--- config.mk ---
export PLATFORM = asap7
export DESIGN_NAME = serial_addsub_flat
export DESIGN_NICKNAME = d
export VERILOG_FILES = /design/src/rtl/arith_pkg.sv /design/src/rtl/serial_addsub_if.sv /design/src/rtl/digit_adder.sv /design/src/rtl/serial_addsub.sv /design/src/flat_wrapper.sv
export SDC_FILE = /design/constraint.sdc
export NUM_CORES = 1
export LEC_CHECK = 0
export ABC_AREA = 1
export ABC_CLOCK_PERIOD_IN_PS = 215
export BUFFER_PORTS_ARGS = -buffer_cell BUFx2_ASAP7_75t_R
export CAP_MARGIN = 20
export CORE_MARGIN = 2
export CORE_UTILIZATION = 25
export CORNER = TC
export CTS_CLUSTER_SIZE = 40
export DETAILED_ROUTE_END_ITERATION = 8
export GPL_ROUTABILITY_DRIVEN = 0
export PLACE_DENSITY = 0.45
export SLEW_MARGIN = 0
export SYNTH_ARGS = -nofsm -noshare
export SYNTH_HDL_FRONTEND = slang
export SYNTH_HIERARCHICAL = 1
export SYNTH_MINIMUM_KEEP_SIZE = 0
export SYNTH_SLANG_ARGS = --single-unit
export TNS_END_PERCENT = 1
--- constraint.sdc ---
# times in ps, capacitances in fF
create_clock -name clk -period 215 [get_ports clk]
set_input_delay 10.75 -clock clk [delete_from_list [all_inputs] [get_ports clk]]
set_output_delay 10.75 -clock clk [all_outputs]
set_load 0.5 [all_outputs]
--- src/rtl/arith_pkg.sv ---
// Shared arithmetic definitions: FSM state encoding and add/subtract mode constants.
package arith_pkg;

  typedef enum logic [1:0] {
    ST_IDLE = 2'd0,
    ST_RUN  = 2'd1,
    ST_DONE = 2'd2
  } state_t;

  localparam logic MODE_ADD = 1'b0;
  localparam logic MODE_SUB = 1'b1;

endpackage

--- src/rtl/serial_addsub_if.sv ---
// Operand/result bus between a digit-serial add/subtract unit and its driver.
interface serial_addsub_if #(
  parameter int unsigned WIDTH = 8,
  parameter int unsigned DIGIT = 1
);

  logic             start;
  logic             sub;
  logic             in_valid;
  logic [DIGIT-1:0] a_dig;
  logic [DIGIT-1:0] b_dig;
  logic             busy;
  logic             done;
  logic [WIDTH-1:0] sum;
  logic             carry_out;
  logic             overflow;

  modport master (
    output start, sub, in_valid, a_dig, b_dig,
    input  busy, done, sum, carry_out, overflow
  );

  modport slave (
    input  start, sub, in_valid, a_dig, b_dig,
    output busy, done, sum, carry_out, overflow
  );

endinterface

--- src/rtl/digit_adder.sv ---
// Combinational DIGIT-bit adder; also reports the carry into the digit MSB for overflow.
module digit_adder #(
  parameter int unsigned DIGIT = 1
) (
  input  logic [DIGIT-1:0] a,
  input  logic [DIGIT-1:0] b,
  input  logic             cin,
  output logic [DIGIT-1:0] s,
  output logic             cout,
  output logic             c_msb_in
);

  localparam int unsigned SW = DIGIT + 1;

  logic [DIGIT:0] full;

  always_comb begin
    full = SW'(a) + SW'(b) + SW'(cin);
  end

  assign s        = full[DIGIT-1:0];
  assign cout     = full[DIGIT];
  // Carry into the MSB recovered from the MSB sum bit and its operands.
  assign c_msb_in = s[DIGIT-1] ^ a[DIGIT-1] ^ b[DIGIT-1];

endmodule

--- src/rtl/serial_addsub.sv ---
// Digit-serial add/subtract: LSB-digit first, carry FF between beats, registered flags.
module serial_addsub
  import arith_pkg::*;
#(
  parameter int unsigned WIDTH = 8,
  parameter int unsigned DIGIT = 1
) (
  input  logic            clk,
  input  logic            rst,
  serial_addsub_if.slave  bus
);

  localparam int unsigned BEATS = WIDTH / DIGIT;
  localparam int unsigned CW    = $clog2(BEATS) + 1;

  if (WIDTH % DIGIT != 0) begin : g_bad_width
    $error("serial_addsub: WIDTH must be a multiple of DIGIT");
  end

  state_t           state;
  logic [CW-1:0]    count;
  logic             carry_q;
  logic             mode_q;
  logic [WIDTH-1:0] sum_q;
  logic             carry_out_q;
  logic             overflow_q;
  logic             busy_q;
  logic             done_q;

  logic [DIGIT-1:0] b_eff;
  logic [DIGIT-1:0] dig_s;
  logic             dig_cout;
  logic             dig_c_msb;
  logic [WIDTH-1:0] sum_shift;
  logic             last_beat;

  // Subtraction is A + ~B + 1, the +1 entering through the carry FF at start.
  assign b_eff     = (mode_q == MODE_SUB) ? ~bus.b_dig : bus.b_dig;
  assign last_beat = (count == CW'(BEATS - 1));

  digit_adder #(.DIGIT(DIGIT)) u_digit_adder (
    .a        (bus.a_dig),
    .b        (b_eff),
    .cin      (carry_q),
    .s        (dig_s),
    .cout     (dig_cout),
    .c_msb_in (dig_c_msb)
  );

  // New digit enters at the top; after the final beat the LSB digit sits at bit 0.
  if (DIGIT == WIDTH) begin : g_single
    assign sum_shift = dig_s;
  end else begin : g_shift
    assign sum_shift = {dig_s, sum_q[WIDTH-1:DIGIT]};
  end

  always_ff @(posedge clk or posedge rst) begin
    if (rst) begin
      state       <= ST_IDLE;
      count       <= '0;
      carry_q     <= 1'b0;
      mode_q      <= MODE_ADD;
      sum_q       <= '0;
      carry_out_q <= 1'b0;
      overflow_q  <= 1'b0;
      busy_q      <= 1'b0;
      done_q      <= 1'b0;
    end else begin
      case (state)
        ST_IDLE: begin
          done_q <= 1'b0;
          if (bus.start) begin
            mode_q  <= bus.sub;
            carry_q <= bus.sub;
            count   <= '0;
            sum_q   <= '0;
            busy_q  <= 1'b1;
            state   <= ST_RUN;
          end
        end
        ST_RUN: begin
          if (bus.in_valid) begin
            sum_q   <= sum_shift;
            carry_q <= dig_cout;
            count   <= count + CW'(1);
            if (last_beat) begin
              carry_out_q <= dig_cout;
              overflow_q  <= dig_c_msb ^ dig_cout;
              done_q      <= 1'b1;
              state       <= ST_DONE;
            end
          end
        end
        ST_DONE: begin
          done_q <= 1'b0;
          busy_q <= 1'b0;
          state  <= ST_IDLE;
        end
        default: begin
          done_q <= 1'b0;
          busy_q <= 1'b0;
          state  <= ST_IDLE;
        end
      endcase
    end
  end

  assign bus.busy      = busy_q;
  assign bus.done      = done_q;
  assign bus.sum       = sum_q;
  assign bus.carry_out = carry_out_q;
  assign bus.overflow  = overflow_q;

endmodule

--- src/flat_wrapper.sv ---
// flat-port wrapper written by rule: the top's interface ports become plain ports
module serial_addsub_flat import arith_pkg::*;
#(
  parameter int unsigned WIDTH = 8,
  parameter int unsigned DIGIT = 1
)
  (clk, rst, bus_start, bus_sub, bus_in_valid, bus_a_dig, bus_b_dig, bus_busy, bus_done, bus_sum, bus_carry_out, bus_overflow);
  serial_addsub_if #(.WIDTH(WIDTH), .DIGIT(DIGIT)) bus_i ();
  input  logic clk;
  input  logic rst;
  input wire logic [$bits(bus_i.start)-1:0] bus_start;
  input wire logic [$bits(bus_i.sub)-1:0] bus_sub;
  input wire logic [$bits(bus_i.in_valid)-1:0] bus_in_valid;
  input wire logic [$bits(bus_i.a_dig)-1:0] bus_a_dig;
  input wire logic [$bits(bus_i.b_dig)-1:0] bus_b_dig;
  output wire logic [$bits(bus_i.busy)-1:0] bus_busy;
  output wire logic [$bits(bus_i.done)-1:0] bus_done;
  output wire logic [$bits(bus_i.sum)-1:0] bus_sum;
  output wire logic [$bits(bus_i.carry_out)-1:0] bus_carry_out;
  output wire logic [$bits(bus_i.overflow)-1:0] bus_overflow;
  assign bus_i.start = bus_start;
  assign bus_i.sub = bus_sub;
  assign bus_i.in_valid = bus_in_valid;
  assign bus_i.a_dig = bus_a_dig;
  assign bus_i.b_dig = bus_b_dig;
  assign bus_busy = bus_i.busy;
  assign bus_done = bus_i.done;
  assign bus_sum = bus_i.sum;
  assign bus_carry_out = bus_i.carry_out;
  assign bus_overflow = bus_i.overflow;
  serial_addsub #(.WIDTH(WIDTH), .DIGIT(DIGIT)) u_core (.clk(clk), .rst(rst), .bus(bus_i));
endmodule
# == After elaboration in Yosys (flattened, before gate mapping) ==
# Index checks and enable logic that the tools add are counted.
# classes
add_sub_neg,3
eq_ne,5
muxes,19
n_bitwise,5
reduce_logical,8
# op_table
op,count
$mux 8,2
$pmux 8 s2,1
$reduce_and 3->1,3
$mux 4,2
$pmux 4 s2,1
$mux 1,7
$mux 2,3
$reduce_and 2->1,3
$add 4x1->4 const B,1
$eq 4x3->1 const B,1
$ne 2x2->1 const B,2
$pmux 1 s2,2
$pmux 2 s2,1
$xor 1x1->1,3
$add 1x1->2,1
$add 2x1->2,1
$eq 2x1->1 const B,1
$logic_not 2->1,1
$ne 2x1->1 const B,1
$not 1->1,2
$reduce_bool 2->1,1
# word_totals
reg_bits,20
in_bits,7
output_inout_bits,12

# == Longest topological paths before layout ==
# Gate-level depths: netlist (run 1).
# logic_depth
word_depth,7
ltp_mapped,6

# == Hierarchy ==
# Netlist (run 1), hierarchy kept.
# by_module_without_submodules
mod,instances,cells_each,area_per_inst_um2,seq_area_each_um2
serial_addsub,1,98,14.988,7.582
digit_adder,1,4,0.423,0.000

# == Worst setup path after synthesis (run 1) ==
# No wires, ideal clock.
# synth_timing
path_type,register to register
from,reg u_core.state[1]
to,reg u_core.count[1]
setup_time_ps,24.7
t_arrival_ps,207.7
required_time_ps,190.3
setup_slack_ps,-17.4
path_stages_with_launch,7
synth_period_minus_slack_ps,232.4
cell_sequence,DFFASRHQNx1 > INVx2 > NOR2x2 > NAND2x2 > BUFx3 > NAND3x1 > OAI21x1
# synth_via
elab_chain_cells,3
word_cells_on_any_way,7
cone_classes,eq/ne: 3; mux: 1; reduce/logical: 3
# synth_lines
item,line_no,text
start: declaration,serial_addsub.sv:20,state_t state;
start signal: assignment,serial_addsub.sv:59,state <= ST_IDLE;
start signal: assignment,serial_addsub.sv:78,state <= ST_RUN;
start signal: assignment,serial_addsub.sv:90,state <= ST_DONE;
$eq 2x1->1 / $logic_not 2->1 (equally long branches),serial_addsub.sv:69,case (state)
$ne 2x2->1 (no source line) / $reduce_bool 2->1 (equally long branches),-,
$reduce_and 3->1 (no source line),-,
end signal: assignment,serial_addsub.sv:85,count <= count + CW'(1);
end: declaration,serial_addsub.sv:21,logic [CW-1:0] count;
# Several ways; a longest one is shown, not always the timed one.
# A chain may end at the register's enable or synchronous reset.

# == Worst setup path in the final report (run 1) ==
# layout_timing
from,reg u_core.mode_q
to,"reg u_core.overflow_q, in the netlist u_core/bus.overflow"
# layout_via
word_cells_on_any_way,6
cone_classes,add/sub: 2; mux: 1; bitwise: 3
# layout_rtl
item,line_no,text
start: declaration,serial_addsub.sv:23,logic mode_q;
start signal: assignment,serial_addsub.sv:73,mode_q <= bus.sub;
$mux 1,serial_addsub.sv:38,assign b_eff = (mode_q == MODE_SUB) ? ~bus.b_dig : bus.b_dig;
named net u_core.b_eff,serial_addsub.sv:30,logic [DIGIT-1:0] b_eff;
$add 1x1->2,digit_adder.sv:18,full = SW'(a) + SW'(b) + SW'(cin);
$add 2x1->2,digit_adder.sv:18,
named net u_core.dig_cout,serial_addsub.sv:32,logic dig_cout;
$xor 1x1->1,serial_addsub.sv:88,overflow_q <= dig_c_msb ^ dig_cout;
end signal: assignment,serial_addsub.sv:88,
end: declaration,serial_addsub.sv:26,logic overflow_q;
# The timed path passes the listed nets, and every way through them passes these cells.

==> flow_summary.json, run 1 <==
{
  "finalWorstSetupSlack_ps": -11.56,
  "p_int_w": 0.0003423,
  "fin_nets": 165,
  "most-common-layout-cells": "BUFx2 (24), INVx1 (23), DFFASRHQNx1 (20), TIEHIx1 (20), BUFx3 (11)",
  "crit_type": "flop to flop",
  "hold_path.class": "primary input to asynchronous set/reset pin",
  "io_pins": 19,
  "overflow": 0,
  "synth_area_leaders": "DFFASRHQNx1 (49%), OAI22x1 (7.6%), INVx1 (6.5%)",
  "arrival_ps": 257,
  "track_usage_pct": 2.667,
  "area_growth_pct": 34.63,
  "cp-end-kind": "flop",
  "drv_slew": 0,
  "synth_cell_types": 23,
  "ys_seq_elements": 20,
  "p_seq_share_pct": 36.0,
  "num_vias": 1018,
  "leakage_nw": 13.10,
  "syn_inst": 102,
  "dieWidth_um": 11.85,
  "fmax_ghz": 4.414,
  "slew-limit-headroom_pct": 45.45,
  "instances_no_fill": 212,
  "grt_pass1_vias": 995,
  "finalClockSkew_ps": 3.845,
  "final_common_cell": "BUFx2",
  "dpl_worst_slack_ps": -12.19,
  "insertion_delay_ps": 47,
  "violations": "setup timing",
  "placed_cells": 205,
  "hold_slack_ps": 1.904,
  "dr.pass1.iters": 2,
  "ir_drop_mv": 5.224,
  "clk_pin_slew_ps": 35,
  "grt_max_degree": 21,
  "drt-initial-drc-count": 11,
  "switching_power_w": 0.0002321,
  "cts_num_sinks": 20,
  "synth_area_leader_cell": "DFFASRHQNx1",
  "via_per_inst": 4.802,
  "core_area_um2": 58.79,
  "clockBufferDepth": 2,
  "wl_per_cell_um": 1.358,
  "diodes": 0,
  "netSwitchingFraction_pct": 40.41,
  "drive_gt1_share_pct": 31.41,
  "worst_pin_slew_ps": 174.6,
  "synth_top_area_share_pct": 49.20,
  "rsz0062_at_grt": "yes",
  "port_buffers": 18,
  "rows": 28,
  "yosysWarningCount": 34,
  "cts_root_buf": "BUFx2",
  "synthesis.area_um2": 15.41,
  "status": "finished, violations left",
  "crit_fanout": 2,
  "ys_seq_area_share_pct": 49.20,
  "grt_pass1_wl_um": 471,
  "finalSetupViolations": 4,
  "maxCapViolCount": 0,
  "htree_levels": 1,
  "start_util_pct": 26.21,
  "ant_nets": 0,
  "powerDensity_nw_per_um2": 27680,
  "combPwrFrac_pct": 52.8,
  "cts_buffers": 3,
  "utilization_pct": 35.29,
  "clkPwrFrac_pct": 11.2,
  "critPathRequiredTime_ps": 245,
  "die_h_um": 11.85,
  "wl_um": 288,
  "dpl.hpwl_um": 222.2,
  "post-route-drc-count": 0,
  "period_needed_ps": 226.6,
  "hold_viol_final": 0,
  "setup.worst_path.start_class": "flop",
  "die_area_um2": 140.4,
  "layout_worst_path_cycle_share_pct": 105.4,
  "syn_area_per_cell_um2": 0.1511,
  "cts_tree": "done"
}
## Yosys cell counts (all sizes together)
cell	number
INV	27
DFFASRHQN	20
NAND2	9
OAI22	8
NOR2	7
NAND3	6
OAI21	6
AO21	4
AOI21	4
XOR2	3
BUF	2
AND2	1
AND3	1
FA	1
OR3	1
TIEHI	1
XNOR2	1
## flip-flops by register name, summed over array words and instances, names as in the netlist
register,cells
u_core/bus.sum,8
u_core/count,4
u_core/state,2
u_core/bus.busy,1
u_core/bus.carry_out,1
u_core/bus.done,1
u_core/bus.overflow,1
u_core/carry_q,1
u_core/mode_q,1
## power groups by stage
| stage | clock network (W) | logic [W] | registers, W |
|---|---|---|---|
| floorplan | 0 | 0.000216 | 0.000212 |
| global placement | 0 | 0.000305 | 0.000211 |
| detailed placement | 0 | 0.000306 | 0.000211 |
| CTS | 0.0000664 | 0.000309 | 0.000208 |
| global route | 0.0000698 | 0.000323 | 0.000211 |
| finish | 0.0000643 | 0.000303 | 0.000207 |
## through the flow
stage | TNS, ps | total power [W] | cell area, um^2
2_1_floorplan | -119.3 | 0.0004277 | 16.30
3_3_place_gp | -17.67 | 0.0005153 | 20.14
3_5_place_dp | -20.60 | 0.0005178 | 20.14
4_1_cts | -33.64 | 0.0005830 | 20.75
5_1_grt | -77.37 | 0.0006034 | 20.75
6_report | -27.08 | 0.0005744 | 20.75
## cells by family (layout without fill, tap and decap cells)
kind of cell / after synthesis / count (layout) / synth area share (%)
other: 1 / 20 / 0.2838
AO/OA/AOI/OAI: 22 / 22 / 17.41
buffers and inverters: 29 / 64 / 9.461
AND/OR/NAND/NOR: 25 / 25 / 18.16
flip-flops: 20 / 20 / 49.20
adder cells (fa/ha/maj): 1 / 1 / 1.325
XOR/XNOR: 4 / 4 / 4.163
## cell type report
cell class                      instances  area [um^2]
Inverter                               27        1.298
Sequential cell                        20        7.582
Timing Repair Buffer                   33        2.639
Clock buffer                            4       0.3937
Tie cell                               20       0.8748
Tap cell                               56        1.633
Multi-Input combinational cell         52        6.328
Fill cell                             319        38.04
## layer usage
| metal | wire length (um) | global-route usage (%) | up-vias |
|---|---|---|---|
| M1 | - | - | 399 |
| M2 | 125 | 5.725 | 579 |
| M3 | 129 | 4.970 | 34 |
| M4 | 25 | 1.791 | 6 |
| M5 | 8 | 0.5936 | 0 |
| M6 | 0 | 0 | 0 |
| M7 | 0 | 0 | - |
## timing repair
item | CTS | global route
endpoints found under the setup margin | 4 | 7
hold buffers | 3 | 0
setup buffers | 0 | 0
resized for setup | 0 | 0
pin swaps | 5 | 2
endpoints found under the hold margin | 4 | 0
## path summary, 6_finish.rpt
path | from | to | slack, ps | depth (start not counted)
worst min-delay path | rst | u_core/bus.sum[4] | 2 | 2
min in group clk | bus_a_dig | u_core/bus.sum[7] | 11 | 5
worst min register to register | u_core/bus.sum[0] | u_core/bus.sum[0] | 54 | 1
max in group asynchronous | rst | u_core/bus.done | 183 | 2
worst max register to register | u_core/mode_q | u_core/bus.overflow | -12 | 6
worst max-delay path | u_core/mode_q | u_core/bus.overflow | -12 | 6
## critical path, stage by stage (launching register included)
cell and delay (ps):
DFFASRHQNx1 67, XNOR2x2 41, FAx1 31, INVx3 13
XOR2x2 36, NAND3x1 10, NAND2x1 12
(Power assumes the default switching activity.)
==> inputs of run 2 (changes only) <==
--- a/config.mk
+++ b/config.mk
@@ -9,6 +9,7 @@
 export ABC_CLOCK_PERIOD_IN_PS = 215
 export BUFFER_PORTS_ARGS = -buffer_cell BUFx2_ASAP7_75t_R
 export CAP_MARGIN = 20
+export CORE_ASPECT_RATIO = 1.4
 export CORE_MARGIN = 2
 export CORE_UTILIZATION = 25
 export CORNER = TC
==> run 2 against run 1 <==
The flow still finishes with violations (setup timing). Sequential share of layout area fell by 0.53 points. Non-clock buffer count did not move. Combinational power barely moved. Via count fell by 4.8%. Total power rose by 0.17%. Wire length fell by 3.8%. Setup slack improved by 4.2 ps. Cell count rose by 4.7%. Die area rose by 0.63%. Clock power fell by 0.9%. Largest cell class unchanged. Largest power group unchanged.
==> flow_summary.json, run 2 (same netlist as run 1, synthesis figures left out) <==
{
  "track_usage_pct": 2.539,
  "placed_cells": 215,
  "hold_slack_ps": 1.403,
  "critPathRequiredTime_ps": 247,
  "grt_pass1_wl_um": 466,
  "drive_gt1_share_pct": 32.05,
  "setup.worst_path.start_class": "flop",
  "crit_fanout": 2,
  "dr.pass1.iters": 2,
  "layout_worst_path_cycle_share_pct": 103.4,
  "finalWorstSetupSlack_ps": -7.319,
  "fin_nets": 165,
  "ant_nets": 0,
  "die_h_um": 13.29,
  "startpoint": "u_core/mode_q",
  "diodes": 0,
  "die_area_um2": 141.3,
  "final_common_cell": "BUFx2",
  "cp-end-kind": "flop",
  "finalSetupViolations": 4,
  "dpl.hpwl_um": 226.8,
  "most-common-layout-cells": "BUFx2 (24), INVx1 (22), DFFASRHQNx1 (20), TIEHIx1 (20), BUFx3 (11)",
  "rows": 33,
  "overflow": 0,
  "violations": "setup timing",
  "rsz0062_at_grt": "yes",
  "insertion_delay_ps": 47,
  "grt_pass1_vias": 1007,
  "instances_no_fill": 222,
  "port_buffers": 18,
  "area_growth_pct": 36.61,
  "hold_path.class": "primary input to asynchronous set/reset pin",
  "via_per_inst": 4.365,
  "ir_drop_mv": 4.068,
  "m2Wirelength_um": 108,
  "postPlaceCellArea_um2": 20.43,
  "finalClockSkew_ps": 5.234,
  "hold_viol_final": 0,
  "wl_um": 277,
  "grt_max_degree": 21,
  "drt-initial-drc-count": 11,
  "clockBufferDepth": 2,
  "period_needed_ps": 222.3,
  "cts_buffers": 3,
  "clk_pin_slew_ps": 36,
  "cts_root_buf": "BUFx2",
  "power.total_w": 0.0005753,
  "cts_num_sinks": 20,
  "arrival_ps": 255,
  "worst_pin_slew_ps": 173.0,
  "post-route-drc-count": 0,
  "cts_tree": "done",
  "fin_area_um2": 21.05,
  "wl_m4_um": 26,
  "powerDensity_nw_per_um2": 27330,
  "io_pins": 19,
  "dieWidth_um": 10.64,
  "htree_levels": 1,
  "maxCapViolCount": 0,
  "largest_register_ff_count": 8,
  "start_util_pct": 26.47,
  "cts_setup_buffers": 0,
  "drv_slew": 0,
  "r2r_start": "u_core/mode_q",
  "slew-limit-headroom_pct": 45.95,
  "crit_type": "flop to flop",
  "status": "finished, violations left",
  "core_area_um2": 58.22,
  "wl_m3_um": 137,
  "wl_per_cell_um": 1.248,
  "utilization_pct": 36.16,
  "leakage_nw": 13.13,
  "fmax_ghz": 4.498,
  "num_vias": 969
}
-- run 2: cell count changes in the layout (fill, tap and decap cells not counted) --
cell / before / now
INVx1: 23 / 22
INVx2: 1 / 2
-- run 2: worst max-delay path, cell delays in order, from the launching register on --
cell         delay (ps)
DFFASRHQNx1          67
XNOR2x2              42
FAx1                 31
INVx3                12
XOR2x2               35
NAND3x1              10
NAND2x1              12
-- run 2: final timing paths --
path,end,slack (ps),cells past startpoint
max reg2reg,u_core/bus.overflow,-7,6
min reg2reg,u_core/bus.sum[0],55,1
max in group asynchronous,u_core/state[0],183,2
max,u_core/bus.overflow,-7,6
min in group clk,u_core/bus.sum[7],10,5
min,u_core/bus.sum[3],1,2
-- run 2: per-layer routing --
| layer | track usage [%] | vias to the layer above | share of wire [%] |
|---|---|---|---|
| M1 | - | 399 | - |
| M2 | 5.209 | 534 | 39 |
| M3 | 5.092 | 30 | 49 |
| M4 | 1.381 | 6 | 9.4 |
| M5 | 0.7131 | 0 | 1.8 |
| M6 | 0 | 0 | 0 |
| M7 | 0 | - | 0 |
-- run 2: power breakdown --
part	switching (W)	internal (W)	leakage, nW	total (W)
Sequential	0.0000400	0.000167	3.25	0.000207
Clock	0.0000337	0.0000300	0.443	0.0000637
Combinational	0.000159	0.000146	9.43	0.000305
Total	0.000233	0.000343	13.1	0.000575
-- run 2: repair_timing --
| action | CTS | global route |
|---|---|---|
| hold buffers | 3 | 0 |
| resized for setup | 0 | 1 |
| setup endpoints to repair | 5 | 7 |
| pin swaps | 6 | 2 |
| hold endpoints to repair | 4 | 0 |
-- run 2: final cells by class --
class / instances / area, um^2
multi-input cells: 52 / 6.328
clock buffers: 4 / 0.3937
inverters: 27 / 1.312
tie cells: 20 / 0.8748
fillers: 297 / 37.16
well taps: 66 / 1.925
flip-flops and latches: 20 / 7.582
repair buffers: 33 / 2.639
-- run 2: stage by stage --
step | setup slack (ps) | setup TNS, ps
detailed placement | -11.95 | -23.37
global route | -13.45 | -66.10
floorplan | -11.13 | -119.3
CTS | -10.04 | -29.30
finish | -7.319 | -19.39
global placement | -9.405 | -18.39
